## src/rtl/instr_issuer.sv

```systemverilog
// Program sequencer feeding a 9-bit processor's Din/run/Done interface
// from a synchronous instruction ROM.
module instr_issuer #(
    parameter int ADDR_W   = 5,
    parameter int PROG_LEN = 32,
    parameter int TIMEOUT  = 7
) (
    input  logic              clk,
    input  logic              rst,
    input  logic              start,
    output logic [ADDR_W-1:0] rom_addr,
    input  logic [8:0]        rom_data,
    input  logic              done_i,
    output logic [8:0]        din_o,
    output logic              run_o,
    output logic              busy,
    output logic              halted,
    output logic              err,
    output logic [ADDR_W-1:0] pc_o
);

    localparam int CW = $clog2(TIMEOUT + 1);
    localparam logic [ADDR_W:0] LEN  = (ADDR_W + 1)'(PROG_LEN);
    localparam logic [ADDR_W:0] LAST = (ADDR_W + 1)'(PROG_LEN - 1);
    localparam logic [2:0] OP_MVI = 3'b001;

    typedef enum logic [2:0] {
        S_IDLE,
        S_RD_I,
        S_LAT_I,
        S_LAT_M,
        S_SETUP,
        S_ISSUE,
        S_EXEC,
        S_HALT
    } state_t;

    state_t            r_state;
    logic [ADDR_W:0]   r_pc;
    logic [8:0]        r_ir;
    logic [8:0]        r_imm;
    logic [CW-1:0]     r_cnt;
    logic [ADDR_W-1:0] r_addr;
    logic [8:0]        r_din;
    logic              r_run;
    logic              r_busy;
    logic              r_halted;
    logic              r_err;

    logic              w_ir_mvi;
    logic              w_rd_mvi;
    logic [ADDR_W:0]   w_pc_step;
    logic [CW-1:0]     w_cnt_nx;

    assign w_ir_mvi  = (r_ir[8:6] == OP_MVI);
    assign w_rd_mvi  = (rom_data[8:6] == OP_MVI);
    assign w_pc_step = r_pc + (w_ir_mvi ? (ADDR_W + 1)'(2) : (ADDR_W + 1)'(1));
    assign w_cnt_nx  = r_cnt + CW'(1);

    assign rom_addr = r_addr;
    assign din_o    = r_din;
    assign run_o    = r_run;
    assign busy     = r_busy;
    assign halted   = r_halted;
    assign err      = r_err;
    assign pc_o     = r_pc[ADDR_W-1:0];

    always_ff @(posedge clk or posedge rst) begin
        if (rst) begin
            r_state  <= S_IDLE;
            r_pc     <= '0;
            r_ir     <= '0;
            r_imm    <= '0;
            r_cnt    <= '0;
            r_addr   <= '0;
            r_din    <= '0;
            r_run    <= 1'b0;
            r_busy   <= 1'b0;
            r_halted <= 1'b0;
            r_err    <= 1'b0;
        end else begin
            case (r_state)
                S_IDLE, S_HALT: begin
                    if (start) begin
                        r_pc     <= '0;
                        r_addr   <= '0;
                        r_err    <= 1'b0;
                        r_busy   <= 1'b1;
                        r_halted <= 1'b0;
                        r_state  <= S_RD_I;
                    end
                end
                S_RD_I: begin
                    // Prefetch the next word so an mvi immediate lands in LAT_M.
                    r_addr  <= r_pc[ADDR_W-1:0] + ADDR_W'(1);
                    r_state <= S_LAT_I;
                end
                S_LAT_I: begin
                    r_ir <= rom_data;
                    if (rom_data[8] || (w_rd_mvi && r_pc == LAST)) begin
                        r_err    <= 1'b1;
                        r_busy   <= 1'b0;
                        r_halted <= 1'b1;
                        r_state  <= S_HALT;
                    end else if (w_rd_mvi) begin
                        r_state <= S_LAT_M;
                    end else begin
                        r_din   <= rom_data;
                        r_state <= S_SETUP;
                    end
                end
                S_LAT_M: begin
                    r_imm   <= rom_data;
                    r_din   <= r_ir;
                    r_state <= S_SETUP;
                end
                S_SETUP: begin
                    r_run   <= 1'b1;
                    r_state <= S_ISSUE;
                end
                S_ISSUE: begin
                    r_run   <= 1'b0;
                    r_cnt   <= '0;
                    if (w_ir_mvi) begin
                        r_din <= r_imm;
                    end
                    r_state <= S_EXEC;
                end
                S_EXEC: begin
                    r_cnt <= w_cnt_nx;
                    if (done_i) begin
                        r_pc <= w_pc_step;
                        if (w_pc_step >= LEN) begin
                            r_busy   <= 1'b0;
                            r_halted <= 1'b1;
                            r_state  <= S_HALT;
                        end else begin
                            r_addr  <= w_pc_step[ADDR_W-1:0];
                            r_state <= S_RD_I;
                        end
                    end else if (w_cnt_nx == CW'(TIMEOUT)) begin
                        r_err    <= 1'b1;
                        r_busy   <= 1'b0;
                        r_halted <= 1'b1;
                        r_state  <= S_HALT;
                    end
                end
                default: r_state <= S_IDLE;
            endcase
        end
    end

endmodule

```

## config.mk

```make
export PLATFORM = ihp-sg13g2
export DESIGN_NAME = instr_issuer
export DESIGN_NICKNAME = d
export VERILOG_FILES = /design/src/rtl/instr_issuer.sv
export SDC_FILE = /design/constraint.sdc
export NUM_CORES = 1
export LEC_CHECK = 0
export ABC_AREA = 0
export BUFFER_PORTS_ARGS = -buffer_cell sg13g2_buf_2
export CORE_ASPECT_RATIO = 0.9
export CORE_UTILIZATION = 45
export CTS_CLUSTER_SIZE = 8
export DETAILED_ROUTE_END_ITERATION = 6
export PLACE_DENSITY = 0.68
export SLEW_MARGIN = 40
export SYNTH_ARGS = -nofsm -noshare
export SYNTH_HDL_FRONTEND = slang
export SYNTH_SLANG_ARGS = --single-unit
```

## constraint.sdc

```tcl
create_clock -name clk -period 1.21 [get_ports clk]
set_input_delay 0.121 -clock clk [delete_from_list [all_inputs] [get_ports clk]]
set_output_delay 0.121 -clock clk [all_outputs]
set_load 0.01 [all_outputs]
```

== Word level (Yosys, flattened, before mapping) ==
Cells that the tools add are included.

* Flip-flop bits (word level): 48
* Bits of input ports: 13
* Output and inout bits: 23
* Logic and storage cells: 88

* Add/subtract/negate cells: 3
* Order comparisons: 1
* Equal/unequal tests: 22
* Muxes and demuxes: 35
* Reduce and logical (&&, ||, !) cells: 16

{| class="wikitable"
|+ Operators by type and width
! kind !! count
|-
| two-way mux 9 bit || 3
|-
| one-hot mux 9 bit (3 select lines) || 1
|-
| one-hot mux 3 bit (7 select lines) || 1
|-
| two-way mux 3 bit || 6
|-
| inequality test 2 bit (second input constant) || 9
|-
| == test 3 bit (second input constant) || 5
|-
| two-way mux 5 bit || 3
|-
| one-hot mux 5 bit (3 select lines) || 1
|-
| two-way mux 6 bit || 2
|-
| one-hot mux 6 bit (2 select lines) || 1
|-
| two-way mux 1 bit || 11
|-
| AND reduction 5 bit || 2
|-
| == test 3 x 1 -> 1 bit (second input constant) || 3
|-
| one-hot mux 1 bit (3 select lines) || 3
|-
| nonzero test 3 bit || 3
|-
| AND reduction 4 bit || 2
|-
| adder 6 x 2 -> 6 bit || 1
|-
| == test 3 x 2 -> 1 bit (second input constant) || 2
|-
| == test 6 x 5 -> 1 bit (second input constant) || 1
|-
| greater-or-equal comparator 6 bit (second input constant) || 1
|-
| inequality test 3 bit (second input constant) || 2
|-
| one-hot mux 3 bit (2 select lines) || 1
|-
| nonzero test 2 bit || 3
|-
| adder 5 x 1 -> 5 bit (second input constant) || 1
|-
| other kinds (9) || 9
|}

== Logic depth before layout (Yosys ltp) ==
Gate-level depths: netlist (run 1).

* Depth after elaboration: 7
* Gate-level depth with buffers: 9
* Mapped depth without buffers: 5

== Least setup slack after synthesis (run 1) ==
OpenSTA, ideal clock, no wires.

* Path kind: register to register
* From: reg r_pc[1]
* To: reg r_addr[2], in the netlist rom_addr[2]
* Library setup time: 0.122 ns
* Arrival: 1.022 ns
* Data required time: 1.088 ns
* Setup slack: 0.066 ns
* Stages on the path, launching flop included: 7
* Path buffers: 1
* Period minus slack after synthesis: 1.144 ns
* Cells stage by stage: dfrbpq_1 > and3_1 > nand2_1 > or4_1 > nand3_1 > buf_4 > mux2_1

* Longest elaborated chain between the ends: 4
* Elaborated cells between the ends (all ways): 8
* Classes of those cells: add/sub (2); order compare (1); eq/ne (1); mux (3); reduce/logical (1)

{| class="wikitable"
|+ RTL lines
! element !! line !! RTL
|-
| start: declaration || 39 || <nowiki>logic [ADDR_W:0] r_pc;</nowiki>
|-
| start signal: assignment || 132 || <nowiki>r_pc <= w_pc_step;</nowiki>
|-
| adder 6 x 2 -> 6 bit || 57 || <nowiki>assign w_pc_step = r_pc + (w_ir_mvi ? (ADDR_W + 1)'(2) : (ADDR_W + 1)'(1));</nowiki>
|-
| greater-or-equal comparator 6 bit or two-way mux 5 bit (tied branches) || 133 || <nowiki>if (w_pc_step >= LEN) begin</nowiki>
|-
| inequality test 2 bit (no source line) or two-way mux 5 bit (tied branches) || n/a ||
|-
| AND reduction 4 bit (no source line) or one-hot mux 5 bit (3 select lines) (tied branches) || n/a ||
|-
| end signal: assignment || 95 || <nowiki>r_addr <= r_pc[ADDR_W-1:0] + ADDR_W'(1);</nowiki>
|-
| end signal: assignment || 138 || <nowiki>r_addr <= w_pc_step[ADDR_W-1:0];</nowiki>
|-
| end: declaration || 43 || <nowiki>logic [ADDR_W-1:0] r_addr;</nowiki>
|}

Several ways; a longest one is shown, not always the timed one. The select of a mux whose other input is x is not followed.
A chain may end at the register's enable or synchronous reset.

== Worst setup path in the final report (run 1) ==
* From: reg r_pc[3]
* To: reg r_addr[4], in the netlist rom_addr[4]

Same word-level chain as after synthesis.

==> impl_metrics.py, run 1 <==
metrics = {
    "worst_setup_path": {
        "rr_worst_depth": 6,
        "required_ns": 1.33,
        "crit_path_end_kind": "register",
        "r2r_end": "rom_addr[4]",
        "path_cells": "and3_1, nand2_1, or4_1, nand3_1, buf_2, mux2_1",
        "path_buf_inv": 1,
        "cp-startpoint": "r_pc[3]",
        "slowest_delay_ns": 0.22,
        "rrSetupSlack_ns": 0.08,
        "path_class": "reg2reg",
        "cp_max_fo": 5,
        "crit_slowest_cell": "or4_1",
        "r2r-start": "r_pc[3]",
        "arrival_ns": 1.25,
        "cp-start-kind": "register",
        "critPathTopFamily": "simple AND/OR/NAND/NOR gates",
    },
    "sta": {
        "min_period_ns": 1.13,
        "drv_slew": 0,
        "tightestPinTransition_ns": 0.238,
        "min_period_over_period_pct": 93.6,
        "finalSetupViolations": 0,
        "fin_skew_ns": 0.0102,
        "timing.slew.headroom_pct": 90.5,
        "hold_viol_final": 0,
        "worst_slack_ns": 0.0777,
        "fanout_violations": 0,
        "fmax_ghz": 0.883,
    },
    "cts": {
        "clock_latency_ns": 0.23,
        "clock-sinks": 48,
        "cts_tree": "done",
        "root_buffer": "buf_4",
        "cts_max_path_buffers": 2,
        "path_clk_slew_ns": 0.05,
        "cts_hold_buf": 0,
        "htree_num_levels": 3,
        "numCtsBuffers": 9,
    },
    "synthesis": {
        "synthesis.nets": 289,
        "syn_area_sq_um": 4780,
        "syn_area_per_cell_sq_um": 17.3,
        "yosys_warnings": 1,
        "ys_types": 27,
        "ys_seq_elements": 48,
        "synth_sequential_area_ratio_pct": 49.2,
        "synth_cells": 276,
    },
    "power": {
        "switching_power_uw": 1890,
        "powerDensity_nw_per_um2": 1200,
        "switching_share_pct": 28.4,
        "combPwrFrac_pct": 40.1,
        "pwr-share-seq_pct": 50.7,
        "p_leak_uw": 0.323,
        "ir_drop_uv": 9020,
        "internal_power_uw": 4770,
        "clkPwrFrac_pct": 9.2,
    },
    "drt": {
        "drc": 0,
        "drt_iter0_drc": 126,
        "viasPerCell": 6.35,
        "drt-total-wl_um": 8540,
        "antenna_left": 0,
        "vias": 2223,
        "routedWlPerCell_um": 24.4,
        "dr.pass1.iters": 4,
    },
    "global_routing": {
        "grt_first_pass_wirelength_um": 13800,
        "antenna_found_initial": 0,
        "gr-total-overflow": 0,
        "grt_pass1_vias": 2288,
        "grt_usage_pct": 6.40,
        "grt_max_degree": 9,
    },
    "die": {
        "io_pins": 36,
        "core-area_sq_um": 10200,
        "fp-row-count": 25,
        "tap_cells": 0,
        "die_width_um": 144,
        "die-area_sq_um": 19100,
        "initial_utilization_pct": 46.8,
        "fp.dieH_um": 133,
    },
    "place": {
        "io_buffer_count": 35,
        "placed_area_sq_um": 5330,
        "place_ws_ns": 0.0341,
        "place_hpwl_um": 6610,
        "place.gp.congestion": 0.456,
    },
    "layout": {
        "design_area_sq_um": 5530,
        "diodes": 0,
        "syn2layout_area_growth_pct": 15.7,
        "nets": 365,
        "drive_gt1_share_pct": 19.4,
    },
    "status": {
        "status": "finished, final reports clean",
    },
    "worst_hold_path": {
        "holdPathStages": 2,
        "hold_path_end": "r_ir[0]",
        "hold_start": "rom_data[0]",
        "holdCritPathClass": "in2reg",
    },
    "job": {
        "cap_violations": 0,
    },
}
power by group through the flow:
stage | Combinational, uW | Clock, uW | Sequential, uW
floorplan | 1820 | 0 | 3370
global placement | 2570 | 0 | 3380
detailed placement | 2600 | 0 | 3400
CTS | 2610 | 631 | 3370
global route | 2960 | 685 | 3430
finish | 2670 | 613 | 3380
registers in the layout (all words and copies together) (netlist names):
register,cells
halted,1
r_imm,9
rom_addr,5
busy,1
din_o,9
err,1
r_cnt,3
r_ir,9
r_pc,6
run_o,1
r_state,3
cell type report:
cell class                 count  area (sq um)
fill                         567          4670
multi-input combinational    188          2120
clock buffer                   9           131
inverter                      16          87.1
sequential                    48          2360
timing repair buffer          89           842
placed cells by master (no fill, tap or decap), types with 8 or more instances in the layout:
master / n
a21oi_1: 9
a22oi_1: 14
and2_1: 8
buf_1: 36
buf_2: 43
buf_4: 14
dfrbpq_1: 45
inv_1: 16
mux2_1: 35
nand2_1: 23
nand3_1: 10
nor2_1: 11
o21ai_1: 30
what timing repair did:
| item | CTS | global route |
|---|---|---|
| endpoints found under the setup margin | 0 | 28 |
| gates resized for setup | 0 | 9 |
| setup buffers | 0 | 5 |
through the flow:
stage | total power, uW | setup TNS, ns | utilization (%) | cells | hold WS, ns
finish | 6660 | 0 | 54.2 | 350 | 0.0923
global route | 7070 | -0.0203 | 54.2 | 350 | 0.0666
CTS | 6620 | 0 | 53.5 | 345 | 0.0763
detailed placement | 6000 | 0 | 52.2 | 336 | 0.278
global placement | 5950 | 0 | 52.2 | 336 | 0.274
floorplan | 5190 | 0 | - | 276 | 0.250
cells by family after synthesis:
family	count (synthesis)	synth area share (%)
multiplexers	35	13.3
flip-flops	48	49.2
buffers and inverters	40	6.95
AO/OA/AOI/OAI	66	14.1
AND/OR/NAND/NOR	87	16.4
Yosys cell counts (all sizes together):
cell / number / area, sq um
o21ai: 30 / 272
nand3b: 5 / 63.5
a21o: 7 / 88.9
inv: 16 / 87.1
nor2: 12 / 87.1
nor2b: 7 / 63.5
or3: 1 / 12.7
nand3: 10 / 90.7
nor3: 2 / 18.1
nor4: 3 / 32.7
buf: 24 / 245
mux2: 35 / 635
nand4: 5 / 54.4
dfrbpq: 48 / 2350
or4: 1 / 14.5
a221oi: 5 / 72.6
a22oi: 14 / 152
and2: 8 / 72.6
and3: 2 / 25.4
a21oi: 10 / 90.7
nand2: 23 / 167
or2: 4 / 36.3
nand2b: 2 / 18.1
and4: 2 / 29.0
per-layer routing:
metal / vias up / GRT usage, % / wire length [um]
Metal5: - / 0 / 0
Metal4: 0 / 0 / 90
Metal3: 31 / 11.5 / 4050
Metal2: 1032 / 14.4 / 4390
Metal1: 1160 / - / -
worst register-to-register path, stage by stage (launching register included):
cell and delay (ns):
dfrbpq_1 0.19, and3_1 0.15, nand2_1 0.12, or4_1 0.22, nand3_1 0.05, buf_2 0.12, mux2_1 0.16
worst max path at each step:
stage	endpoint	slack, ns	cells past startpoint
6_report	rom_addr[4]	0.08	6
5_1_grt	rom_addr[2]	-0.01	6
4_1_cts	din_o[0]	0.02	7
3_5_place_dp	din_o[8]	0.03	7
3_3_place_gp	din_o[4]	0.04	7
2_1_floorplan	busy	0.04	1
(Power assumes the default switching activity.)
==> inputs of run 2 (changes only) <==
--- a/config.mk
+++ b/config.mk
@@ -11,7 +11,7 @@
 export CORE_UTILIZATION = 45
 export CTS_CLUSTER_SIZE = 8
 export DETAILED_ROUTE_END_ITERATION = 6
-export PLACE_DENSITY = 0.68
+export PLACE_DENSITY = 0.66
 export SLEW_MARGIN = 40
 export SYNTH_ARGS = -nofsm -noshare
 export SYNTH_HDL_FRONTEND = slang
==> constraint.sdc (replaced) <==
create_clock -name clk -period 1.41 [get_ports clk]
set_input_delay 0.141 -clock clk [delete_from_list [all_inputs] [get_ports clk]]
set_output_delay 0.141 -clock clk [all_outputs]
set_load 0.01 [all_outputs]
==> impl_metrics.py, run 2 (synthesized netlist as in run 1, its figures left out) <==
metrics = {
    "die": {
        "fp.dieH_um": 133,
        "fp-row-count": 25,
        "die-area_sq_um": 19100,
        "tap_cells": 0,
        "initial_utilization_pct": 46.8,
        "io_pins": 36,
        "die_width_um": 144,
        "core-area_sq_um": 10200,
    },
    "worst_setup_path": {
        "cp-start-kind": "register",
        "arrival_ns": 1.39,
        "required_ns": 1.53,
        "path_class": "reg2reg",
        "cp_max_fo": 7,
        "crit_path_end_kind": "register",
    },
    "cts": {
        "numCtsBuffers": 9,
        "cts_tree": "done",
        "cts_hold_buf": 0,
        "clock-sinks": 48,
        "htree_num_levels": 3,
        "path_clk_slew_ns": 0.05,
        "cts_max_path_buffers": 2,
        "root_buffer": "buf_4",
        "clock_latency_ns": 0.24,
    },
    "status": {
        "status": "finished, final reports clean",
    },
    "layout": {
        "diodes": 0,
        "design_area_sq_um": 5330,
        "layout_commonest_cell": "dfrbpq_1",
        "layout_common_cells": "dfrbpq_1, buf_2, mux2_1",
        "nets": 352,
        "drive_gt1_share_pct": 15.4,
        "nFillCells": 596,
        "syn2layout_area_growth_pct": 11.5,
    },
    "global_routing": {
        "grt_max_degree": 9,
        "grt_first_pass_wirelength_um": 13500,
        "grt_pass1_vias": 2224,
        "antenna_found_initial": 0,
        "gr-total-overflow": 0,
        "grt_usage_pct": 6.35,
    },
    "drt": {
        "vias": 2157,
        "antenna_left": 0,
        "routedWlPerCell_um": 25.6,
        "viasPerCell": 6.40,
        "dr.pass1.iters": 4,
        "routedLengthmetal2_um": 4570,
        "drc": 0,
        "routed-wl-metal4_um": 73,
        "route.metal3.wl_um": 3990,
        "drt-total-wl_um": 8630,
        "drt_iter0_drc": 142,
    },
    "sta": {
        "rsz0062_at_grt": "false",
        "fmax_ghz": 0.782,
        "timing.slew.headroom_pct": 90.7,
        "finalSetupViolations": 0,
        "min_period_over_period_pct": 90.7,
        "fanout_violations": 0,
        "drv_slew": 0,
        "min_period_ns": 1.28,
        "fin_skew_ns": 0.0112,
        "fin_hold_ws_ns": 0.104,
        "tightestPinTransition_ns": 0.233,
        "hold_viol_final": 0,
        "setup-tns-final_ns": 0,
    },
    "worst_hold_path": {
        "holdCritPathClass": "in2reg",
    },
    "power": {
        "p_leak_uw": 0.328,
        "ir_drop_uv": 14300,
        "powerDensity_nw_per_um2": 1040,
        "power.total_uw": 5560,
    },
    "place": {
        "io_buffer_count": 35,
        "placed_area_sq_um": 5170,
        "place.gp.congestion": 0.455,
        "place_hpwl_um": 6580,
    },
    "job": {
        "cap_violations": 0,
    },
}
==> run 2: cell count changes in the layout (fill, tap and decap cells not counted), sizes merged <==
cell  delta
buf     -13
==> run 2: worst max-delay path, stage by stage, from the launching register on <==
cell and delay, ns:
dfrbpq_1 0.25, and3_1 0.18, nand2_1 0.13, or4_1 0.25, nand3_1 0.07, buf_4 0.11, mux2_1 0.16
==> run 2: layout make-up <==
| type | instances | area, sq um | area share, % |
|---|---|---|---|
| Clock buffer | 9 | 131 | 2.45 |
| Inverter | 16 | 87.1 | 1.63 |
| Multi-Input combinational cell | 188 | 2100 | 39.3 |
| Sequential cell | 48 | 2350 | 44.1 |
| Timing Repair Buffer | 76 | 662 | 12.4 |
==> run 2: metrics by stage <==
step                      utilization [%]  setup WS (ns)  instances
final                                52.2          0.131        337
after global routing                 52.2         0.0437        337
after CTS                            52.0         0.0571        335
after detailed placement             50.7         0.0858        326
after global placement               50.7          0.160        326
after floorplan                         -          0.222        276
==> run 2: worst paths after layout <==
check	start	end	slack, ns	depth (start not counted)
max	r_pc[2]	rom_addr[3]	0.13	6
min	rom_data[0]	r_imm[0]	0.10	2
max reg2reg	r_pc[2]	rom_addr[3]	0.13	6
min reg2reg	err	err	0.29	2
max in group asynchronous	rst	rom_addr[3]	0.73	4
min in group asynchronous	rst	r_state[0]	0.22	2
==> run 2: metal layers <==
| metal | vias to the layer above | share of wire (%) | GRT usage, % |
|---|---|---|---|
| Metal1 | 1136 | - | - |
| Metal2 | 994 | 53 | 15.3 |
| Metal3 | 27 | 46 | 10.5 |
| Metal4 | 0 | 0.85 | 0 |
| Metal5 | - | 0 | 0 |
==> run 2: power breakdown <==
| part | switching, uW | total, uW | internal [uW] |
|---|---|---|---|
| Combinational | 1060 | 2110 | 1050 |
| Clock | 309 | 545 | 235 |
| Sequential | 242 | 2900 | 2660 |
| Total | 1620 | 5560 | 3940 |
==> run 2: timing repair <==
item                                    in CTS  in global routing
endpoints found under the setup margin       0                 16
setup buffers                                0                  2
gates resized for setup                      0                  3
==> inputs of run 3 (changes only) <==
--- a/config.mk
+++ b/config.mk
@@ -12,6 +12,7 @@
 export CTS_CLUSTER_SIZE = 8
 export DETAILED_ROUTE_END_ITERATION = 6
 export PLACE_DENSITY = 0.66
+export REMOVE_ABC_BUFFERS = 1
 export SLEW_MARGIN = 40
 export SYNTH_ARGS = -nofsm -noshare
 export SYNTH_HDL_FRONTEND = slang
==> impl_metrics.py, run 3 (synthesized netlist as in run 1, its figures left out) <==
metrics = {
    "status": {
        "status": "finished, final reports clean",
    },
    "worst_setup_path": {
        "crit_slowest_cell": "buf_1",
        "path_class": "reg2reg",
        "rrSetupSlack_ns": 0.14,
        "required_ns": 1.52,
        "path_buf_inv": 3,
        "path_cells": "buf_2, inv_1, nor2_2, a21o_1, a22oi_1, buf_1, mux2_1",
        "critPathTopFamily": "buffers and inverters",
        "cp-start-kind": "register",
        "crit_path_end_kind": "register",
        "arrival_ns": 1.38,
        "slowest_delay_ns": 0.20,
        "cp_max_fo": 8,
    },
    "cts": {
        "numCtsBuffers": 9,
        "htree_num_levels": 3,
        "cts_tree": "done",
        "clock-sinks": 48,
        "clock_latency_ns": 0.23,
        "cts_hold_buf": 0,
        "root_buffer": "buf_4",
        "path_clk_slew_ns": 0.05,
        "cts_max_path_buffers": 2,
    },
    "layout": {
        "final_util_pct": 52.5,
        "layout_commonest_cell": "dfrbpq_1",
        "nets": 352,
        "drive_gt1_share_pct": 16.9,
        "nFillCells": 596,
        "diodes": 0,
        "syn2layout_area_growth_pct": 12.0,
        "layout_common_cells": "dfrbpq_1, buf_2, mux2_1",
    },
    "sta": {
        "fanout_violations": 0,
        "fmax_ghz": 0.785,
        "hold_viol_final": 0,
        "fin_hold_ws_ns": 0.116,
        "timing.slew.headroom_pct": 89.6,
        "drv_slew": 0,
        "finalSetupViolations": 0,
        "tightestPinTransition_ns": 0.261,
        "fin_skew_ns": 0.00893,
        "rsz0062_at_grt": "false",
        "min_period_over_period_pct": 90.3,
        "worst_slack_ns": 0.136,
        "min_period_ns": 1.27,
    },
    "die": {
        "fp-row-count": 25,
        "io_pins": 36,
        "initial_utilization_pct": 46.8,
        "core-area_sq_um": 10200,
        "fp.dieH_um": 133,
        "tap_cells": 0,
        "die_width_um": 144,
        "die-area_sq_um": 19100,
    },
    "drt": {
        "vias": 2150,
        "routedWlPerCell_um": 25.5,
        "drc": 0,
        "viasPerCell": 6.38,
        "drt-total-wl_um": 8590,
        "drt_iter0_drc": 129,
        "dr.pass1.iters": 4,
        "antenna_left": 0,
    },
    "place": {
        "place_ws_ns": 0.0276,
        "place.gp.congestion": 0.445,
        "place_hpwl_um": 6630,
        "io_buffer_count": 35,
    },
    "global_routing": {
        "antenna_found_initial": 0,
        "grt_max_degree": 9,
        "grt_pass1_vias": 2253,
        "gr-total-overflow": 0,
        "grt_usage_pct": 6.29,
        "grt_first_pass_wirelength_um": 13700,
    },
    "power": {
        "p_leak_uw": 0.328,
        "powerDensity_nw_per_um2": 1040,
        "ir_drop_uv": 11200,
    },
    "job": {
        "cap_violations": 0,
    },
    "worst_hold_path": {
        "holdCritPathClass": "in2reg",
    },
}
==> run 3: cell count changes in the layout (fill, tap and decap cells not counted), moves of 2 or more <==
cell,delta
buf_4,+2
buf_1,-3
nor2_2,+2
nor2_1,-2
==> run 3: cell type report <==
type | instances | area (sq um) | share of cell area, %
multi-input cells | 188 | 2110 | 39.4
flip-flops and latches | 48 | 2350 | 43.9
repair buffers | 76 | 679 | 12.7
clock buffers | 9 | 131 | 2.44
inverters | 16 | 87.1 | 1.63
==> run 3: stage by stage <==
| stage | area [sq um] | setup TNS [ns] | instances | total power, uW |
|---|---|---|---|---|
| floorplan | 4540 | -0.273 | 252 | 4240 |
| global placement | 5200 | 0 | 327 | 4990 |
| detailed placement | 5200 | 0 | 327 | 5020 |
| CTS | 5330 | 0 | 336 | 5550 |
| global route | 5360 | 0 | 337 | 5920 |
| finish | 5360 | 0 | 337 | 5560 |
==> run 3: routing by layer <==
layer,wire [um],GRT usage [%],part of all wire (%)
Metal5,0,0,0
Metal4,165,0,1.9
Metal3,3990,10.8,46
Metal2,4440,14.7,52
==> run 3: what timing repair did <==
| item | 4_1_cts | 5_1_grt |
|---|---|---|
| setup buffers | 0 | 1 |
| setup endpoints to repair | 0 | 14 |
| gates resized for setup | 0 | 4 |
==> run 3: worst paths after layout <==
check                            to         from  cells after the start
min in group asynchronous   r_ir[2]          rst                      2
hold reg to reg                 err          err                      2
hold / removal              r_ir[4]  rom_data[4]                      2
max in group asynchronous  r_imm[7]          rst                      4
setup reg to reg           din_o[2]   r_state[2]                      7
setup / recovery           din_o[2]   r_state[2]                      7
==> run 3: where the power goes <==
group	internal, uW	switching (uW)
registers	2650	230
logic	1070	1080
clock network	235	291
total	3960	1600
==> run 3: worst register-to-register path, delay by kind of cell (launching register included) <==
| family | cells | stage delay (ns) |
|---|---|---|
| AOI/OAI and AO/OA | 2 | 0.24 |
| buffers and inverters | 3 | 0.42 |
| DFF | 1 | 0.19 |
| muxes | 1 | 0.20 |
| and+or+nand+nor | 1 | 0.09 |
